This design was run with a modified .lib file in place of the original IHP SG13G2 PDK's. Gate delays, capacitances and power were changed (see the excerpt below), so these are not the results of the original IHP SG13G2. The PDK's .lef, .gds and wire RC files are unchanged.

## config.mk

```make
export PLATFORM = ihp-sg13g2
export DESIGN_NAME = bit_gen_pattern
export DESIGN_NICKNAME = d
export VERILOG_FILES = /design/src/rtl/vga_pattern_pkg.sv /design/src/rtl/box_mover.sv /design/src/rtl/bit_gen_pattern.sv
export SDC_FILE = /design/constraint.sdc
export NUM_CORES = 1
export LEC_CHECK = 0
export ABC_AREA = 0
export BUFFER_PORTS_ARGS = -buffer_cell sg13g2_buf_4
export CORE_ASPECT_RATIO = 0.7
export CORE_UTILIZATION = 65
export DETAILED_ROUTE_END_ITERATION = 8
export GPL_TIMING_DRIVEN = 0
export LIB_FILES = /design/modified/sg13g2_stdcell_typ_1p20V_25C.lib
export PLACE_DENSITY = 0.87
export REMOVE_ABC_BUFFERS = 1
export SKIP_CTS_REPAIR_TIMING = 1
export SLEW_MARGIN = 40
export SYNTH_ARGS = -nofsm -noshare
export SYNTH_HDL_FRONTEND = slang
export SYNTH_HIERARCHICAL = 1
export SYNTH_SLANG_ARGS = --single-unit
```

## constraint.sdc

```tcl
create_clock -name clk -period 3.4 [get_ports clk]
set_input_delay 0.68 -clock clk [delete_from_list [all_inputs] [get_ports clk]]
set_output_delay 0.68 -clock clk [all_outputs]
set_load 0.005 [all_outputs]
```

## src/rtl/vga_pattern_pkg.sv

```systemverilog
// Shared types and constants for the VGA pattern generator.
//   pattern_mode_t : pattern select encoding (solid, bars, checker, box)
//   box_dir_t      : bouncing-box direction, bit1 = moving left, bit0 = moving up
//   rgb24_t        : 24-bit pixel payload
//   PALETTE        : fixed 8-entry colour palette
package vga_pattern_pkg;

  typedef enum logic [1:0] {
    MODE_SOLID   = 2'd0,
    MODE_BARS    = 2'd1,
    MODE_CHECKER = 2'd2,
    MODE_BOX     = 2'd3
  } pattern_mode_t;

  typedef enum logic [1:0] {
    RIGHT_DOWN = 2'b00,
    RIGHT_UP   = 2'b01,
    LEFT_DOWN  = 2'b10,
    LEFT_UP    = 2'b11
  } box_dir_t;

  typedef struct packed {
    logic [7:0] r;
    logic [7:0] g;
    logic [7:0] b;
  } rgb24_t;

  localparam int unsigned PAL_N = 8;

  localparam rgb24_t PALETTE [PAL_N] = '{
    24'h3C3C3C, 24'h000080, 24'h008000, 24'h87CEEB,
    24'h800000, 24'hEE82EE, 24'hFFFF00, 24'hFFFFFF
  };

endpackage

```

## src/rtl/box_mover.sv

```systemverilog
// Bouncing-box position and direction state, advanced once per frame.
//   clk, rst    : clock, async active-high reset
//   frame_evt   : one-clk frame event strobe
//   pause       : freezes motion when high
//   box_x/box_y : top-left corner of the box, active-relative pixels
module box_mover
  import vga_pattern_pkg::*;
#(
  parameter int unsigned H_SPAN   = 640,
  parameter int unsigned V_SPAN   = 480,
  parameter int unsigned BOX_SIZE = 32,
  parameter int unsigned STEP     = 2
) (
  input  logic       clk,
  input  logic       rst,
  input  logic       frame_evt,
  input  logic       pause,
  output logic [9:0] box_x,
  output logic [9:0] box_y
);

  localparam int unsigned X_MAX = H_SPAN - BOX_SIZE;
  localparam int unsigned Y_MAX = V_SPAN - BOX_SIZE;

  box_dir_t   state_q, state_d;
  logic [9:0] x_d, y_d;
  logic       x_pos, y_pos;
  logic       nx_pos, ny_pos;

  // State and position registers
  always_ff @(posedge clk or posedge rst) begin
    if (rst) begin
      state_q <= RIGHT_DOWN;
      box_x   <= '0;
      box_y   <= '0;
    end else begin
      state_q <= state_d;
      box_x   <= x_d;
      box_y   <= y_d;
    end
  end

  // Per-axis clamp-and-bounce; 11-bit compares keep pos+STEP from wrapping
  always_comb begin
    state_d = state_q;
    x_d     = box_x;
    y_d     = box_y;
    x_pos   = (state_q == RIGHT_DOWN) || (state_q == RIGHT_UP);
    y_pos   = (state_q == RIGHT_DOWN) || (state_q == LEFT_DOWN);
    nx_pos  = x_pos;
    ny_pos  = y_pos;
    if (frame_evt && !pause) begin
      if (x_pos) begin
        if (11'(box_x) + 11'(STEP) >= 11'(X_MAX)) begin
          x_d    = 10'(X_MAX);
          nx_pos = 1'b0;
        end else begin
          x_d = box_x + 10'(STEP);
        end
      end else begin
        if (box_x <= 10'(STEP)) begin
          x_d    = '0;
          nx_pos = 1'b1;
        end else begin
          x_d = box_x - 10'(STEP);
        end
      end
      if (y_pos) begin
        if (11'(box_y) + 11'(STEP) >= 11'(Y_MAX)) begin
          y_d    = 10'(Y_MAX);
          ny_pos = 1'b0;
        end else begin
          y_d = box_y + 10'(STEP);
        end
      end else begin
        if (box_y <= 10'(STEP)) begin
          y_d    = '0;
          ny_pos = 1'b1;
        end else begin
          y_d = box_y - 10'(STEP);
        end
      end
      state_d = nx_pos ? (ny_pos ? RIGHT_DOWN : RIGHT_UP)
                       : (ny_pos ? LEFT_DOWN  : LEFT_UP);
    end
  end

endmodule

```

## src/rtl/bit_gen_pattern.sv

```systemverilog
// Pattern generator for the VGA pipeline: solid, colour bars, checkerboard
// or bouncing box, coloured from the fixed 8-entry palette.
//   clk, reset          : clock, async active-high reset
//   pix_en              : pixel-rate enable
//   bright              : active-video flag from the timing controller
//   hcount/vcount       : raster counters
//   mode, switches      : pattern select, palette index
//   pause               : freezes box motion
//   VGA_R/VGA_G/VGA_B   : registered colour channels (one pixel latency)
//   frame_tick          : one-clk pulse after the end-of-frame event
module bit_gen_pattern
  import vga_pattern_pkg::*;
#(
  parameter int unsigned COLOR_W  = 8,
  parameter int unsigned H_START  = 144,
  parameter int unsigned H_END    = 784,
  parameter int unsigned V_START  = 35,
  parameter int unsigned V_END    = 515,
  parameter int unsigned BOX_SIZE = 32,
  parameter int unsigned STEP     = 2
) (
  input  logic               clk,
  input  logic               reset,
  input  logic               pix_en,
  input  logic               bright,
  input  logic [9:0]         hcount,
  input  logic [9:0]         vcount,
  input  logic [1:0]         mode,
  input  logic [2:0]         switches,
  input  logic               pause,
  output logic [COLOR_W-1:0] VGA_R,
  output logic [COLOR_W-1:0] VGA_G,
  output logic [COLOR_W-1:0] VGA_B,
  output logic               frame_tick
);

  localparam int unsigned H_SPAN   = H_END - H_START;
  localparam int unsigned V_SPAN   = V_END - V_START;
  localparam int unsigned CELL_BIT = $clog2(BOX_SIZE);

  logic [9:0] ax, ay;
  logic [9:0] box_x, box_y;
  logic [2:0] bar_idx;
  logic       visible, cell_odd, in_box, frame_evt;
  rgb24_t     pix;

  box_mover #(
    .H_SPAN   (H_SPAN),
    .V_SPAN   (V_SPAN),
    .BOX_SIZE (BOX_SIZE),
    .STEP     (STEP)
  ) u_box (
    .clk       (clk),
    .rst       (reset),
    .frame_evt (frame_evt),
    .pause     (pause),
    .box_x     (box_x),
    .box_y     (box_y)
  );

  // Visibility, active-relative coordinates and pattern selection
  always_comb begin
    ax        = hcount - 10'(H_START);
    ay        = vcount - 10'(V_START);
    visible   = bright && (hcount >= 10'(H_START)) && (hcount < 10'(H_END)) &&
                (vcount >= 10'(V_START)) && (vcount < 10'(V_END));
    bar_idx   = 3'({ax, 3'b000} / 13'(H_SPAN));
    cell_odd  = ax[CELL_BIT] ^ ay[CELL_BIT];
    in_box    = (ax >= box_x) && (11'(ax) < 11'(box_x) + 11'(BOX_SIZE)) &&
                (ay >= box_y) && (11'(ay) < 11'(box_y) + 11'(BOX_SIZE));
    frame_evt = pix_en && (hcount == 10'd0) && (vcount == 10'(V_END));
    pix       = '0;
    if (visible) begin
      case (pattern_mode_t'(mode))
        MODE_SOLID:   pix = PALETTE[switches];
        MODE_BARS:    pix = PALETTE[bar_idx];
        MODE_CHECKER: pix = cell_odd ? PALETTE[~switches] : PALETTE[switches];
        MODE_BOX:     if (in_box) pix = PALETTE[switches];
        default:      pix = '0;
      endcase
    end
  end

  // Output registers; channel value is the top COLOR_W bits of the entry
  always_ff @(posedge clk or posedge reset) begin
    if (reset) begin
      VGA_R      <= '0;
      VGA_G      <= '0;
      VGA_B      <= '0;
      frame_tick <= 1'b0;
    end else begin
      frame_tick <= frame_evt;
      if (pix_en) begin
        VGA_R <= pix.r[7 -: COLOR_W];
        VGA_G <= pix.g[7 -: COLOR_W];
        VGA_B <= pix.b[7 -: COLOR_W];
      end
    end
  end

endmodule

```

## ihp-sg13g2_excerpts/config.mk

```make
# From ihp-sg13g2/config.mk (excerpt)
# The design's config.mk overrides what is set with ?=.
export DONT_USE_CELLS += \
sg13g2_lgcp_1 \
sg13g2_sighold \
sg13g2_slgcp_1 \
sg13g2_dfrbp_2
export IO_PLACER_V ?= Metal2
export IO_PLACER_H ?= Metal3
export CORE_MARGIN ?= 17.5
export PLACE_DENSITY ?= 0.65
export MIN_ROUTING_LAYER    ?= Metal2
export MAX_ROUTING_LAYER    ?= Metal5
```

## ihp-sg13g2_excerpts/tech.lef

```lef
# From ihp-sg13g2/lef/sg13g2_tech.lef (excerpt)
LAYER Metal1
  TYPE ROUTING ;
  DIRECTION HORIZONTAL ;
  PITCH 0.42 ;
  WIDTH 0.16 ;
END Metal1
LAYER Metal2
  TYPE ROUTING ;
  DIRECTION VERTICAL ;
  PITCH 0.48 ;
  WIDTH 0.20 ;
END Metal2
LAYER Metal3
  TYPE ROUTING ;
  DIRECTION HORIZONTAL ;
  PITCH 0.42 ;
  WIDTH 0.20 ;
END Metal3
LAYER Metal4
  TYPE ROUTING ;
  DIRECTION VERTICAL ;
  PITCH 0.48 ;
  WIDTH 0.20 ;
END Metal4
LAYER Metal5
  TYPE ROUTING ;
  DIRECTION HORIZONTAL ;
  PITCH 0.42 ;
  WIDTH 0.20 ;
END Metal5
# From ihp-sg13g2/lef/sg13g2_stdcell.lef (excerpt)
SITE CoreSite
  CLASS CORE ;
  SIZE 0.48 BY 3.78 ;
END CoreSite
```

## ihp-sg13g2_excerpts/setRC.tcl

```tcl
# From ihp-sg13g2/setRC.tcl (excerpt)
# kohm/um and pF/um, for estimates until the routed wires are extracted.
set_layer_rc -layer Metal2 -resistance 2.53519E-03 -capacitance 1.69121E-04
set_layer_rc -layer Metal3 -resistance 1.54329E-03 -capacitance 1.82832E-04
set_layer_rc -layer Metal4 -resistance 6.31424E-04 -capacitance 1.66454E-04
set_layer_rc -layer Metal5 -resistance 6.84051E-04 -capacitance 8.57431E-05
set_wire_rc -signal -resistance 2.07259E-03 -capacitance 1.73072E-04
set_wire_rc -clock -resistance 2.48603E-03 -capacitance 1.44812E-04
```

## ihp-sg13g2_excerpts/modified/cells.lib

```liberty
/* modified .lib: these are not the original PDK's values */
/* Excerpt of the modified library that the flow read. Cells: for some kinds of gate, the type with
   the most total area after synthesis. Some cells of the worst setup path after layout are
   included. Delay tables are given for some arcs of that path, cut to the rows and columns near its
   slews and loads. Where several tables fit an arc's edges, the slowest sets its delay; tables that
   set no delay on this path are left out. Further tables are examples, with their first few index
   points only. Everything else is left out. */
/* /design/modified/sg13g2_stdcell_typ_1p20V_25C.lib (modified) */
library (sg13g2_stdcell_typ_1p20V_25C) {
  delay_model : table_lookup;
  capacitive_load_unit (1,pf);
  leakage_power_unit : "1pW";
  time_unit : "1ns";
  voltage_unit : "1V";
  nom_voltage : 1.2;
  power_lut_template (POWER_7x7ds1) {
    variable_1 : input_transition_time;
    variable_2 : total_output_net_capacitance;
  }
  lu_table_template (TIMING_DELAY_7x7ds1) {
    variable_1 : input_net_transition;
    variable_2 : total_output_net_capacitance;
  }
  power_lut_template (passive_POWER_7x1ds1) {
    variable_1 : input_transition_time;
  }
  cell (sg13g2_a21o_1) {
    area : 12.7008;
    pin (X) {
      direction : "output";
      function : "((A1*A2)+B1)";
      max_capacitance : 0.3;
      timing () {
        related_pin : "A1";
        timing_sense : positive_unate;
        timing_type : combinational;
        when : "!B1";
        cell_rise (TIMING_DELAY_7x7ds1) {
          index_1 ("0.0966, 0.174");
          index_2 ("0.001, 0.0234, 0.039");
          values ( \
            "0.107312, 0.172462, 0.212935", \
            "0.130702, 0.196886, 0.237389" \
          );
        }
      }
    }
    pin (A1) {
      direction : "input";
      capacitance : 0.0033698;
    }
    pin (A2) {
      direction : "input";
      capacitance : 0.0034811;
    }
    pin (B1) {
      direction : "input";
      capacitance : 0.00326322;
    }
  }
  cell (sg13g2_a21oi_1) {
    area : 9.072;
    cell_leakage_power : 131.649;
    pin (Y) {
      direction : "output";
      function : "!((A1*A2)+B1)";
      max_capacitance : 0.3;
      internal_power () {
        related_pin : "B1";
        rise_power (POWER_7x7ds1) {
          index_1 ("0.0186, 0.0966");
          index_2 ("0.001, 0.0234, 0.039");
          values ( \
            "0.0035056, 0.00420504, 0.00414052", \
            "0.00341268, 0.00381602, 0.0038911" \
          );
        }
      }
    }
    pin (A1) {
      direction : "input";
      capacitance : 0.00373726;
    }
    pin (A2) {
      direction : "input";
      capacitance : 0.00378137;
    }
    pin (B1) {
      direction : "input";
      capacitance : 0.00356908;
    }
  }
  cell (sg13g2_and2_1) {
    area : 9.072;
    cell_leakage_power : 214.672;
    pin (X) {
      direction : "output";
      function : "(A*B)";
      max_capacitance : 0.3;
    }
    pin (A) {
      direction : "input";
      capacitance : 0.00266969;
    }
    pin (B) {
      direction : "input";
      capacitance : 0.00266293;
    }
  }
  cell (sg13g2_and4_2) {
    area : 16.3296;
    pin (X) {
      direction : "output";
      function : "(A*B*C*D)";
      max_capacitance : 0.6;
      timing () {
        related_pin : "A";
        timing_sense : positive_unate;
        timing_type : combinational;
        cell_fall (TIMING_DELAY_7x7ds1) {
          index_1 ("0.0186, 0.0966");
          index_2 ("0.001, 0.0468");
          values ( \
            "0.0469958, 0.0877443", \
            "0.0715263, 0.112909" \
          );
        }
      }
    }
    pin (A) {
      direction : "input";
      capacitance : 0.00249235;
    }
    pin (B) {
      direction : "input";
      capacitance : 0.00261721;
    }
    pin (C) {
      direction : "input";
      capacitance : 0.00261491;
    }
    pin (D) {
      direction : "input";
      capacitance : 0.00262196;
    }
  }
  cell (sg13g2_buf_1) {
    area : 7.2576;
    cell_leakage_power : 242.697;
    pin (X) {
      direction : "output";
      function : "A";
      max_capacitance : 0.3;
    }
    pin (A) {
      direction : "input";
      capacitance : 0.0026708;
    }
  }
  cell (sg13g2_buf_4) {
    area : 14.5152;
    pin (X) {
      direction : "output";
      function : "A";
      max_capacitance : 1.2;
      timing () {
        related_pin : "A";
        timing_sense : positive_unate;
        timing_type : combinational;
        cell_fall (TIMING_DELAY_7x7ds1) {
          index_1 ("0.0186, 0.0966");
          index_2 ("0.001, 0.0936");
          values ( \
            "0.0412134, 0.0835864", \
            "0.0658978, 0.108936" \
          );
        }
      }
    }
    pin (A) {
      direction : "input";
      capacitance : 0.00436854;
    }
  }
  cell (sg13g2_dfrbpq_1) {
    area : 48.9888;
    cell_leakage_power : 842.351;
    pin (Q) {
      direction : "output";
      function : "IQ";
      max_capacitance : 0.3;
      timing () {
        related_pin : "CLK";
        timing_sense : non_unate;
        timing_type : rising_edge;
        cell_rise (TIMING_DELAY_7x7ds1) {
          index_1 ("0.0186, 0.0966");
          index_2 ("0.001, 0.0234, 0.039");
          values ( \
            "0.0875347, 0.124071, 0.148328", \
            "0.108574, 0.145433, 0.169755" \
          );
        }
      }
    }
    pin (CLK) {
      direction : "input";
      capacitance : 0.0026312;
      internal_power () {
        rise_power (passive_POWER_7x1ds1) {
          index_1 ("0.0186, 0.0966");
          values ( \
            "0.0128143, 0.0123662" \
          );
        }
      }
    }
    pin (D) {
      direction : "input";
      capacitance : 0.00134864;
    }
    pin (RESET_B) {
      direction : "input";
      capacitance : 0.00483233;
    }
    ff (IQ,IQN) {
      clear : "RESET_B'";
      clocked_on : "CLK";
      next_state : "D";
    }
  }
  cell (sg13g2_inv_1) {
    area : 5.4432;
    cell_leakage_power : 97.655;
    pin (Y) {
      direction : "output";
      function : "!(A)";
      max_capacitance : 0.3;
      timing () {
        related_pin : "A";
        timing_sense : negative_unate;
        timing_type : combinational;
        cell_rise (TIMING_DELAY_7x7ds1) {
          index_1 ("0.0186, 0.0966");
          index_2 ("0.001, 0.0234");
          values ( \
            "0.0183026, 0.0755582", \
            "0.0354517, 0.113367" \
          );
        }
      }
    }
    pin (A) {
      direction : "input";
      capacitance : 0.00266673;
    }
  }
  cell (sg13g2_mux2_1) {
    area : 18.144;
    cell_leakage_power : 270.973;
    pin (X) {
      direction : "output";
      function : "(!S*A0)+(S*A1)";
      max_capacitance : 0.3;
      timing () {
        related_pin : "A0";
        timing_sense : positive_unate;
        timing_type : combinational;
        cell_fall (TIMING_DELAY_7x7ds1) {
          index_1 ("0.0186, 0.0966");
          index_2 ("0.001, 0.0234");
          values ( \
            "0.0767765, 0.135577", \
            "0.101739, 0.1614" \
          );
        }
      }
      timing () {
        related_pin : "S";
        timing_sense : negative_unate;
        timing_type : combinational;
        when : "(A0 * !A1)";
        cell_fall (TIMING_DELAY_7x7ds1) {
          index_1 ("0.0966, 0.174, 0.3294");
          index_2 ("0.001, 0.0234");
          values ( \
            "0.135874, 0.188018", \
            "0.15268, 0.204731", \
            "0.176788, 0.228913" \
          );
        }
      }
    }
    pin (A0) {
      direction : "input";
      capacitance : 0.00241908;
    }
    pin (A1) {
      direction : "input";
      capacitance : 0.00250961;
    }
    pin (S) {
      direction : "input";
      capacitance : 0.00439377;
    }
  }
  cell (sg13g2_nand2_1) {
    area : 7.2576;
    cell_leakage_power : 103.994;
    pin (Y) {
      direction : "output";
      function : "!(A*B)";
      max_capacitance : 0.3;
      timing () {
        related_pin : "A";
        timing_sense : negative_unate;
        timing_type : combinational;
        cell_rise (TIMING_DELAY_7x7ds1) {
          index_1 ("0.0186, 0.0966, 0.174");
          index_2 ("0.001, 0.0234, 0.039");
          values ( \
            "0.0154482, 0.059065, 0.0884653", \
            "0.0297198, 0.0880688, 0.118518", \
            "0.0368419, 0.111049, 0.145135" \
          );
        }
      }
    }
    pin (A) {
      direction : "input";
      capacitance : 0.00300137;
    }
    pin (B) {
      direction : "input";
      capacitance : 0.00309724;
    }
  }
  cell (sg13g2_nor2_1) {
    area : 7.2576;
    cell_leakage_power : 144.287;
    pin (Y) {
      direction : "output";
      function : "!(A+B)";
      max_capacitance : 0.3;
    }
    pin (A) {
      direction : "input";
      capacitance : 0.00337515;
    }
    pin (B) {
      direction : "input";
      capacitance : 0.00324016;
    }
  }
  cell (sg13g2_nor2b_1) {
    area : 9.072;
    pin (Y) {
      direction : "output";
      function : "!(A+!B_N)";
      max_capacitance : 0.3;
      timing () {
        related_pin : "B_N";
        timing_sense : positive_unate;
        timing_type : combinational;
        cell_rise (TIMING_DELAY_7x7ds1) {
          index_1 ("0.0966, 0.174, 0.3294");
          index_2 ("0.001, 0.0234, 0.039");
          values ( \
            "0.0822346, 0.184848, 0.255104", \
            "0.0990514, 0.201806, 0.272036", \
            "0.122975, 0.226351, 0.296744" \
          );
        }
      }
    }
    pin (A) {
      direction : "input";
      capacitance : 0.00324506;
    }
    pin (B_N) {
      direction : "input";
      capacitance : 0.00251518;
    }
  }
  cell (sg13g2_o21ai_1) {
    area : 9.072;
    cell_leakage_power : 174.763;
    pin (Y) {
      direction : "output";
      function : "!((A1+A2)*B1)";
      max_capacitance : 0.3;
      timing () {
        related_pin : "A2";
        timing_sense : negative_unate;
        timing_type : combinational;
        cell_rise (TIMING_DELAY_7x7ds1) {
          index_1 ("0.0186, 0.0966, 0.174");
          index_2 ("0.039, 0.0648, 0.108");
          values ( \
            "0.242802, 0.375831, 0.59794", \
            "0.269787, 0.402904, 0.625526", \
            "0.296218, 0.429365, 0.65198" \
          );
        }
      }
      internal_power () {
        related_pin : "B1";
        rise_power (POWER_7x7ds1) {
          index_1 ("0.0186, 0.0966, 0.174");
          index_2 ("0.001, 0.0234, 0.039");
          values ( \
            "0.00155353, 0.00202463, 0.00201764", \
            "0.00141284, 0.00180812, 0.00184387", \
            "0.00154886, 0.00167542, 0.0018005" \
          );
        }
      }
    }
    pin (A1) {
      direction : "input";
      capacitance : 0.00377614;
    }
    pin (A2) {
      direction : "input";
      capacitance : 0.00374147;
    }
    pin (B1) {
      direction : "input";
      capacitance : 0.00359479;
    }
  }
  cell (sg13g2_or2_1) {
    area : 9.072;
    cell_leakage_power : 190.726;
    pin (X) {
      direction : "output";
      function : "(A+B)";
      max_capacitance : 0.3;
      timing () {
        related_pin : "A";
        timing_sense : positive_unate;
        timing_type : combinational;
        cell_rise (TIMING_DELAY_7x7ds1) {
          index_1 ("0.0186, 0.0966, 0.174");
          index_2 ("0.001, 0.0234");
          values ( \
            "0.045657, 0.0990962", \
            "0.0757596, 0.129623", \
            "0.0951726, 0.14974" \
          );
        }
      }
    }
    pin (A) {
      direction : "input";
      capacitance : 0.00308594;
    }
    pin (B) {
      direction : "input";
      capacitance : 0.0028714;
    }
  }
  cell (sg13g2_tielo) {
    area : 7.2576;
    cell_leakage_power : 90.8214;
    pin (L_LO) {
      direction : "output";
      function : "0";
    }
  }
  cell (sg13g2_xnor2_1) {
    area : 14.5152;
    cell_leakage_power : 323.313;
    pin (Y) {
      direction : "output";
      function : "!(A^B)";
      max_capacitance : 0.3;
      timing () {
        related_pin : "A";
        timing_sense : non_unate;
        timing_type : combinational;
        cell_rise (TIMING_DELAY_7x7ds1) {
          index_1 ("0.0186, 0.0966");
          index_2 ("0.001, 0.0234");
          values ( \
            "0.0299179, 0.102528", \
            "0.0450658, 0.120221" \
          );
        }
      }
    }
    pin (A) {
      direction : "input";
      capacitance : 0.00607153;
    }
    pin (B) {
      direction : "input";
      capacitance : 0.00549537;
    }
  }
}
```

Results with the modified .lib:
# Cells and area after synthesis, for the excerpt's cell types
[synth_cells_by_type]
columns = ["lib_cell", "n", "area_um2"]
rows = [
  ["dfrbpq_1", 37, 1812.6],
  ["o21ai_1", 114, 1034.2],
  ["a21oi_1", 67, 607.8],
  ["nand2_1", 61, 442.7],
  ["nor2_1", 59, 428.2],
  ["buf_1", 51, 370.1],
  ["inv_1", 47, 255.8],
  ["mux2_1", 9, 163.3],
  ["and2_1", 17, 154.2],
  ["a21o_1", 11, 139.7],
  ["xnor2_1", 9, 130.6],
  ["nor2b_1", 14, 127.0],
  ["or2_1", 11, 99.8],
  ["buf_4", 5, 72.6],
  ["and4_2", 2, 32.7],
  ["tielo", 1, 7.3],
  ["other types (20)", 215, 2366.7],
  ["total", 730, 8245.4],
]

# Cell delays on the worst setup path of the routed design
# Extracted parasitics: loads include the wires, and delays are computed at the effective capacitance, not at the whole load.
[layout_path_start]
path_type = "input to register"
input_arrival_ns = 0.6800
[layout_arcs]
columns = ["lib_cell", "pins", "edge_in_out", "input_wire_delay_ns", "input_slew_ns", "load_pF", "arc_delay_ns"]
rows = [
  ["buf_4", "A->X", "fall->fall", 0.0000, 0.0001, 0.0242, 0.0457],
  ["a21oi_1", "A2->Y", "fall->rise", 0.0005, 0.0209, 0.0154, 0.1288],
  ["buf_1", "A->X", "rise->rise", 0.0002, 0.1367, 0.0466, 0.1480],
  ["a21o_1", "A1->X", "rise->rise", 0.0011, 0.1285, 0.0382, 0.2204],
  ["nor2b_1", "B_N->Y", "rise->rise", 0.0009, 0.1498, 0.0291, 0.2222],
  ["mux2_1", "S->X", "rise->fall", 0.0003, 0.1962, 0.0102, 0.1776],
  ["mux2_1", "A0->X", "fall->fall", 0.0001, 0.0430, 0.0070, 0.1004],
  ["a221oi_1", "A2->Y", "fall->rise", 0.0001, 0.0360, 0.0068, 0.1630],
  ["o21ai_1", "B1->Y", "rise->fall", 0.0001, 0.1390, 0.0061, 0.0644],
  ["and4_2", "A->X", "fall->fall", 0.0001, 0.0488, 0.0123, 0.0665],
  ["o21ai_1", "A2->Y", "fall->rise", 0.0002, 0.0225, 0.0506, 0.3031],
  ["o21ai_1", "A1->Y", "rise->fall", 0.0012, 0.3858, 0.0035, 0.0997],
]
[layout_capture]
arrival_ns = 2.4246
t_required_ns = 3.4797
path_slack_ns = 1.0551

Results with the modified .lib:
==> metrics list <==
* Maximum fanout count along the critical path: 8
- Setup Viol. Count Final: 0
* Clock buffer count from CTS: 9
- For this block, the via count after detailed routing is 5913.
- CP max stage cell: o21ai_1
- Synthesis produced a netlist whose cell count is 730.
* Number of I/O pins: 55
* Buffer levels on the longest clock path: 2
* Slowest cell delay on critical path: 300 ps
- Share of the cycle needed by the critical path after routing: 69.0%
* Worst-path clk slew: 30 ps
- Setup repair after global routing left no endpoint under its margin.
- After synthesis, the share of cell area in mux cells is 2.22%.
- Area fraction of the dominant cell type after synthesis: 22.0%
* Tmin final: 2340 ps
* Remaining design rule violation count: 0
- Across every metal layer, demand over resource in global routing totals 13.3%.
* Chain of cells forming the critical path: buf_4, a21oi_1, buf_1, a21o_1, nor2b_1, mux2_1, mux2_1, a221oi_1, o21ai_1, and4_2, o21ai_1, o21ai_1
- Starting Density: 67.9%
* Tap Count: 0
* Worst hold path type: register to register
* Rows: 24
* Antenna Diode Count: 0
- The clock tree synthesis step divided the H-tree into 3 levels.
- The kind of cell with the highest combined delay along the critical path is compound AO/OA/AOI/OAI gates.
- Routability-driven placement finished with a final weighted congestion of 0.535.
- By count the netlist is led by o21ai_1, a21oi_1, nand2_1, nor2_1, buf_1.
- Setup tns final: 0 ps
* Synthesis-to-finish area growth: 11.5%
- Number of max-fanout violations in the final report: 0
- The initial antenna violation count was 0.
- Power density over cell area: 131 nW/um2
- Max transition margin: 79.2%
- The core region is 12100 um2.
- Worst-Margin Slew: 522 ps
* Library cell with the largest summed area after synthesis: dfrbpq_1
- Entering global routing, the biggest net connects 9 pins.
- Total number of clock tree sinks: 37
* Simple-gate share of the synthesized area: 33.3%
- TritonCTS clock tree: done
* Crit end category: register
* Most common cell in the synthesized netlist: o21ai_1
* Outcome: finished, final reports clean
- At the worst endpoint, the required time is 3480 ps.
- DRC marker count from the first detailed-route iteration: 678
- Before antenna repair, the detailed router went through 5 iterations.
- The via count of the first global-routing pass is 5594.
- Wire length on Metal4: 2.06 mm
- The total count of max-transition violations in the final report came to 0.
- In this run the cell area of the synthesized design comes to 8250 um2.
- The die is 170 um wide.
* CTS Root Cell: buf_4
- Fill cells in the final layout number 578.
- In the routed layout, each cell is associated on average with a via count of 7.26.
* CP Launch Type: input pin
- Summed over all nets, the half-perimeter wirelength after detailed placement is 16.9 mm.
- Aggregate global routing overflow: 0
- The critical path contains buffers and inverters numbering 2 combined.
* Largest family of logic cells by synthesized area: simple AND/OR/NAND/NOR gates
* Synth Warn #: 4
- In this design, the critical path's most frequently occurring cell is o21ai_1.
- Die area: 21900 um2
- Finished layout cell area: 9190 um2
* Final Skew: 5.93 ps
* Number of unique standard cell types used by synthesis: 36
- Util after Layout: 75.7%
* Sequential fraction of the synthesis area: 22.0%
* Global-route wire length before repair: 34.0 mm
- Ranked by total cell area, the synthesized netlist is headed by dfrbpq_1, o21ai_1, a21oi_1.
- Y dimension of the die: 129 um
- Insertion delay to the later sink of the worst-skew pair: 150 ps
* Final Hold Violating Endpoints: 0
- Each instance of the synthesized netlist takes up on average 11.3 um2.
- At the worst endpoint, the arrival time is 2420 ps.
- Fraction of layout cells with a size suffix above 1: 8.60%
- The count of nets left with antenna violations once routing finished came out at 0.
- In this run the static leakage power is 379 nW.
* Crit path kind: input pin to register
- Derived from the worst setup path, the maximum achievable clock frequency is 426 MHz.
* Placed standard-cell area: 9050 um2
- The detailed router put a total of 9.34 mm of wire on Metal2.
* Total Nets Final: 843
* Complex-gate fraction of the synthesized area: 29.5%
- Across the run, the number of max-cap violations was 0.
- Sum of routed wire length over all layers: 21.2 mm
- Dividing the detail-routed wire length by the instance count gives 26.0 um.
- Port buffering added 54 buffers.
- Top FF cell, synth: dfrbpq_1
- Worst supply voltage drop on vdd: 0.00167 V
- Flop and latch count out of synthesis: 37
* Xor-xnor portion of the synthesized cell area: 2.46%
* Routed length on Metal3: 9.56 mm
worst min-delay path, delay by kind of cell, from the launching register on:
family / cells / cell delay, ps
and+or+nand+nor: 1 / 30
AOI/OAI and AO/OA: 1 / 30
DFF: 1 / 110
cell families (layout without fill, tap and decap cells):
group           after synthesis  count (layout)
mux                          10              10
other cells                   1               2
simple gates                310             310
xor+xnor                     14              14
buf+inv                     114             197
compound gates              244             244
flops                        37              37
per-stage QoR:
step	total power [mW]	std cells	hold WS [ps]	worst slack, ps
after global placement	0.910	718	164	770
after floorplan	0.815	664	159	1180
final	1.20	814	179	1060
after CTS	1.20	814	177	1100
after global routing	1.24	814	192	991
after detailed placement	0.933	802	172	949
routing by layer:
layer | share of wire, % | vias to the layer above | global-route usage, %
Metal1 | - | 2782 | -
Metal2 | 44 | 2612 | 32.8
Metal3 | 45 | 490 | 21.1
Metal4 | 9.7 | 29 | 0.520
Metal5 | 1.1 | - | 0.227
cell usage in the layout (no fill, tap or decap), drive strengths merged:
| cell type | n |
|---|---|
| xor2 | 5 |
| and3 | 5 |
| nor2 | 59 |
| nand2 | 61 |
| a21oi | 67 |
| mux2 | 10 |
| a221oi | 24 |
| buf | 147 |
| o21ai | 114 |
| and2 | 17 |
| and4 | 4 |
| or2 | 12 |
| nand4 | 15 |
| or3 | 3 |
| a21o | 11 |
| nand2b | 31 |
| xnor2 | 9 |
| a22oi | 28 |
| nor2b | 15 |
| or4 | 1 |
| tielo | 2 |
| dfrbpq | 37 |
| nor4 | 19 |
| nand3 | 33 |
| nand3b | 5 |
| nor3 | 30 |
| inv | 50 |
flip-flops by register name, indices dropped and copies added (netlist names):
name,cells
VGA_G,3
frame_tick,1
u_box/state_q,2
u_box/box_y,9
VGA_R,7
u_box/box_x,9
VGA_B,6
where the power goes:
| group | total (mW) | switching, mW | internal [mW] |
|---|---|---|---|
| Sequential | 0.683 | 0.00446 | 0.679 |
| Combinational | 0.251 | 0.135 | 0.116 |
| Clock | 0.270 | 0.120 | 0.149 |
cell type report:
cell class                      count  area, um2  share of cell area [%]
Clock buffer                        9        131                    1.42
Clock inverter                      3       16.3                   0.178
Inverter                           47        256                    2.78
Multi-Input combinational cell    578       5570                    60.6
Sequential cell                    37       1810                    19.7
Tie cell                            2       14.5                   0.158
Timing Repair Buffer              138       1390                    15.2
worst paths after layout:
path,slack [ps],cells after the start,to,startpoint
min in group asynchronous,760,3,u_box/box_x[9],reset
worst max register to register,1550,11,VGA_R[2],u_box/box_y[1]
max in group asynchronous,2320,5,VGA_B[6],reset
worst min register to register,180,2,VGA_B[5],VGA_B[5]
worst max-delay path,1060,12,VGA_R[2],vcount[0]
worst min-delay path,180,2,VGA_B[5],VGA_B[5]
Note: power is estimated with default switching activity, not from simulation.
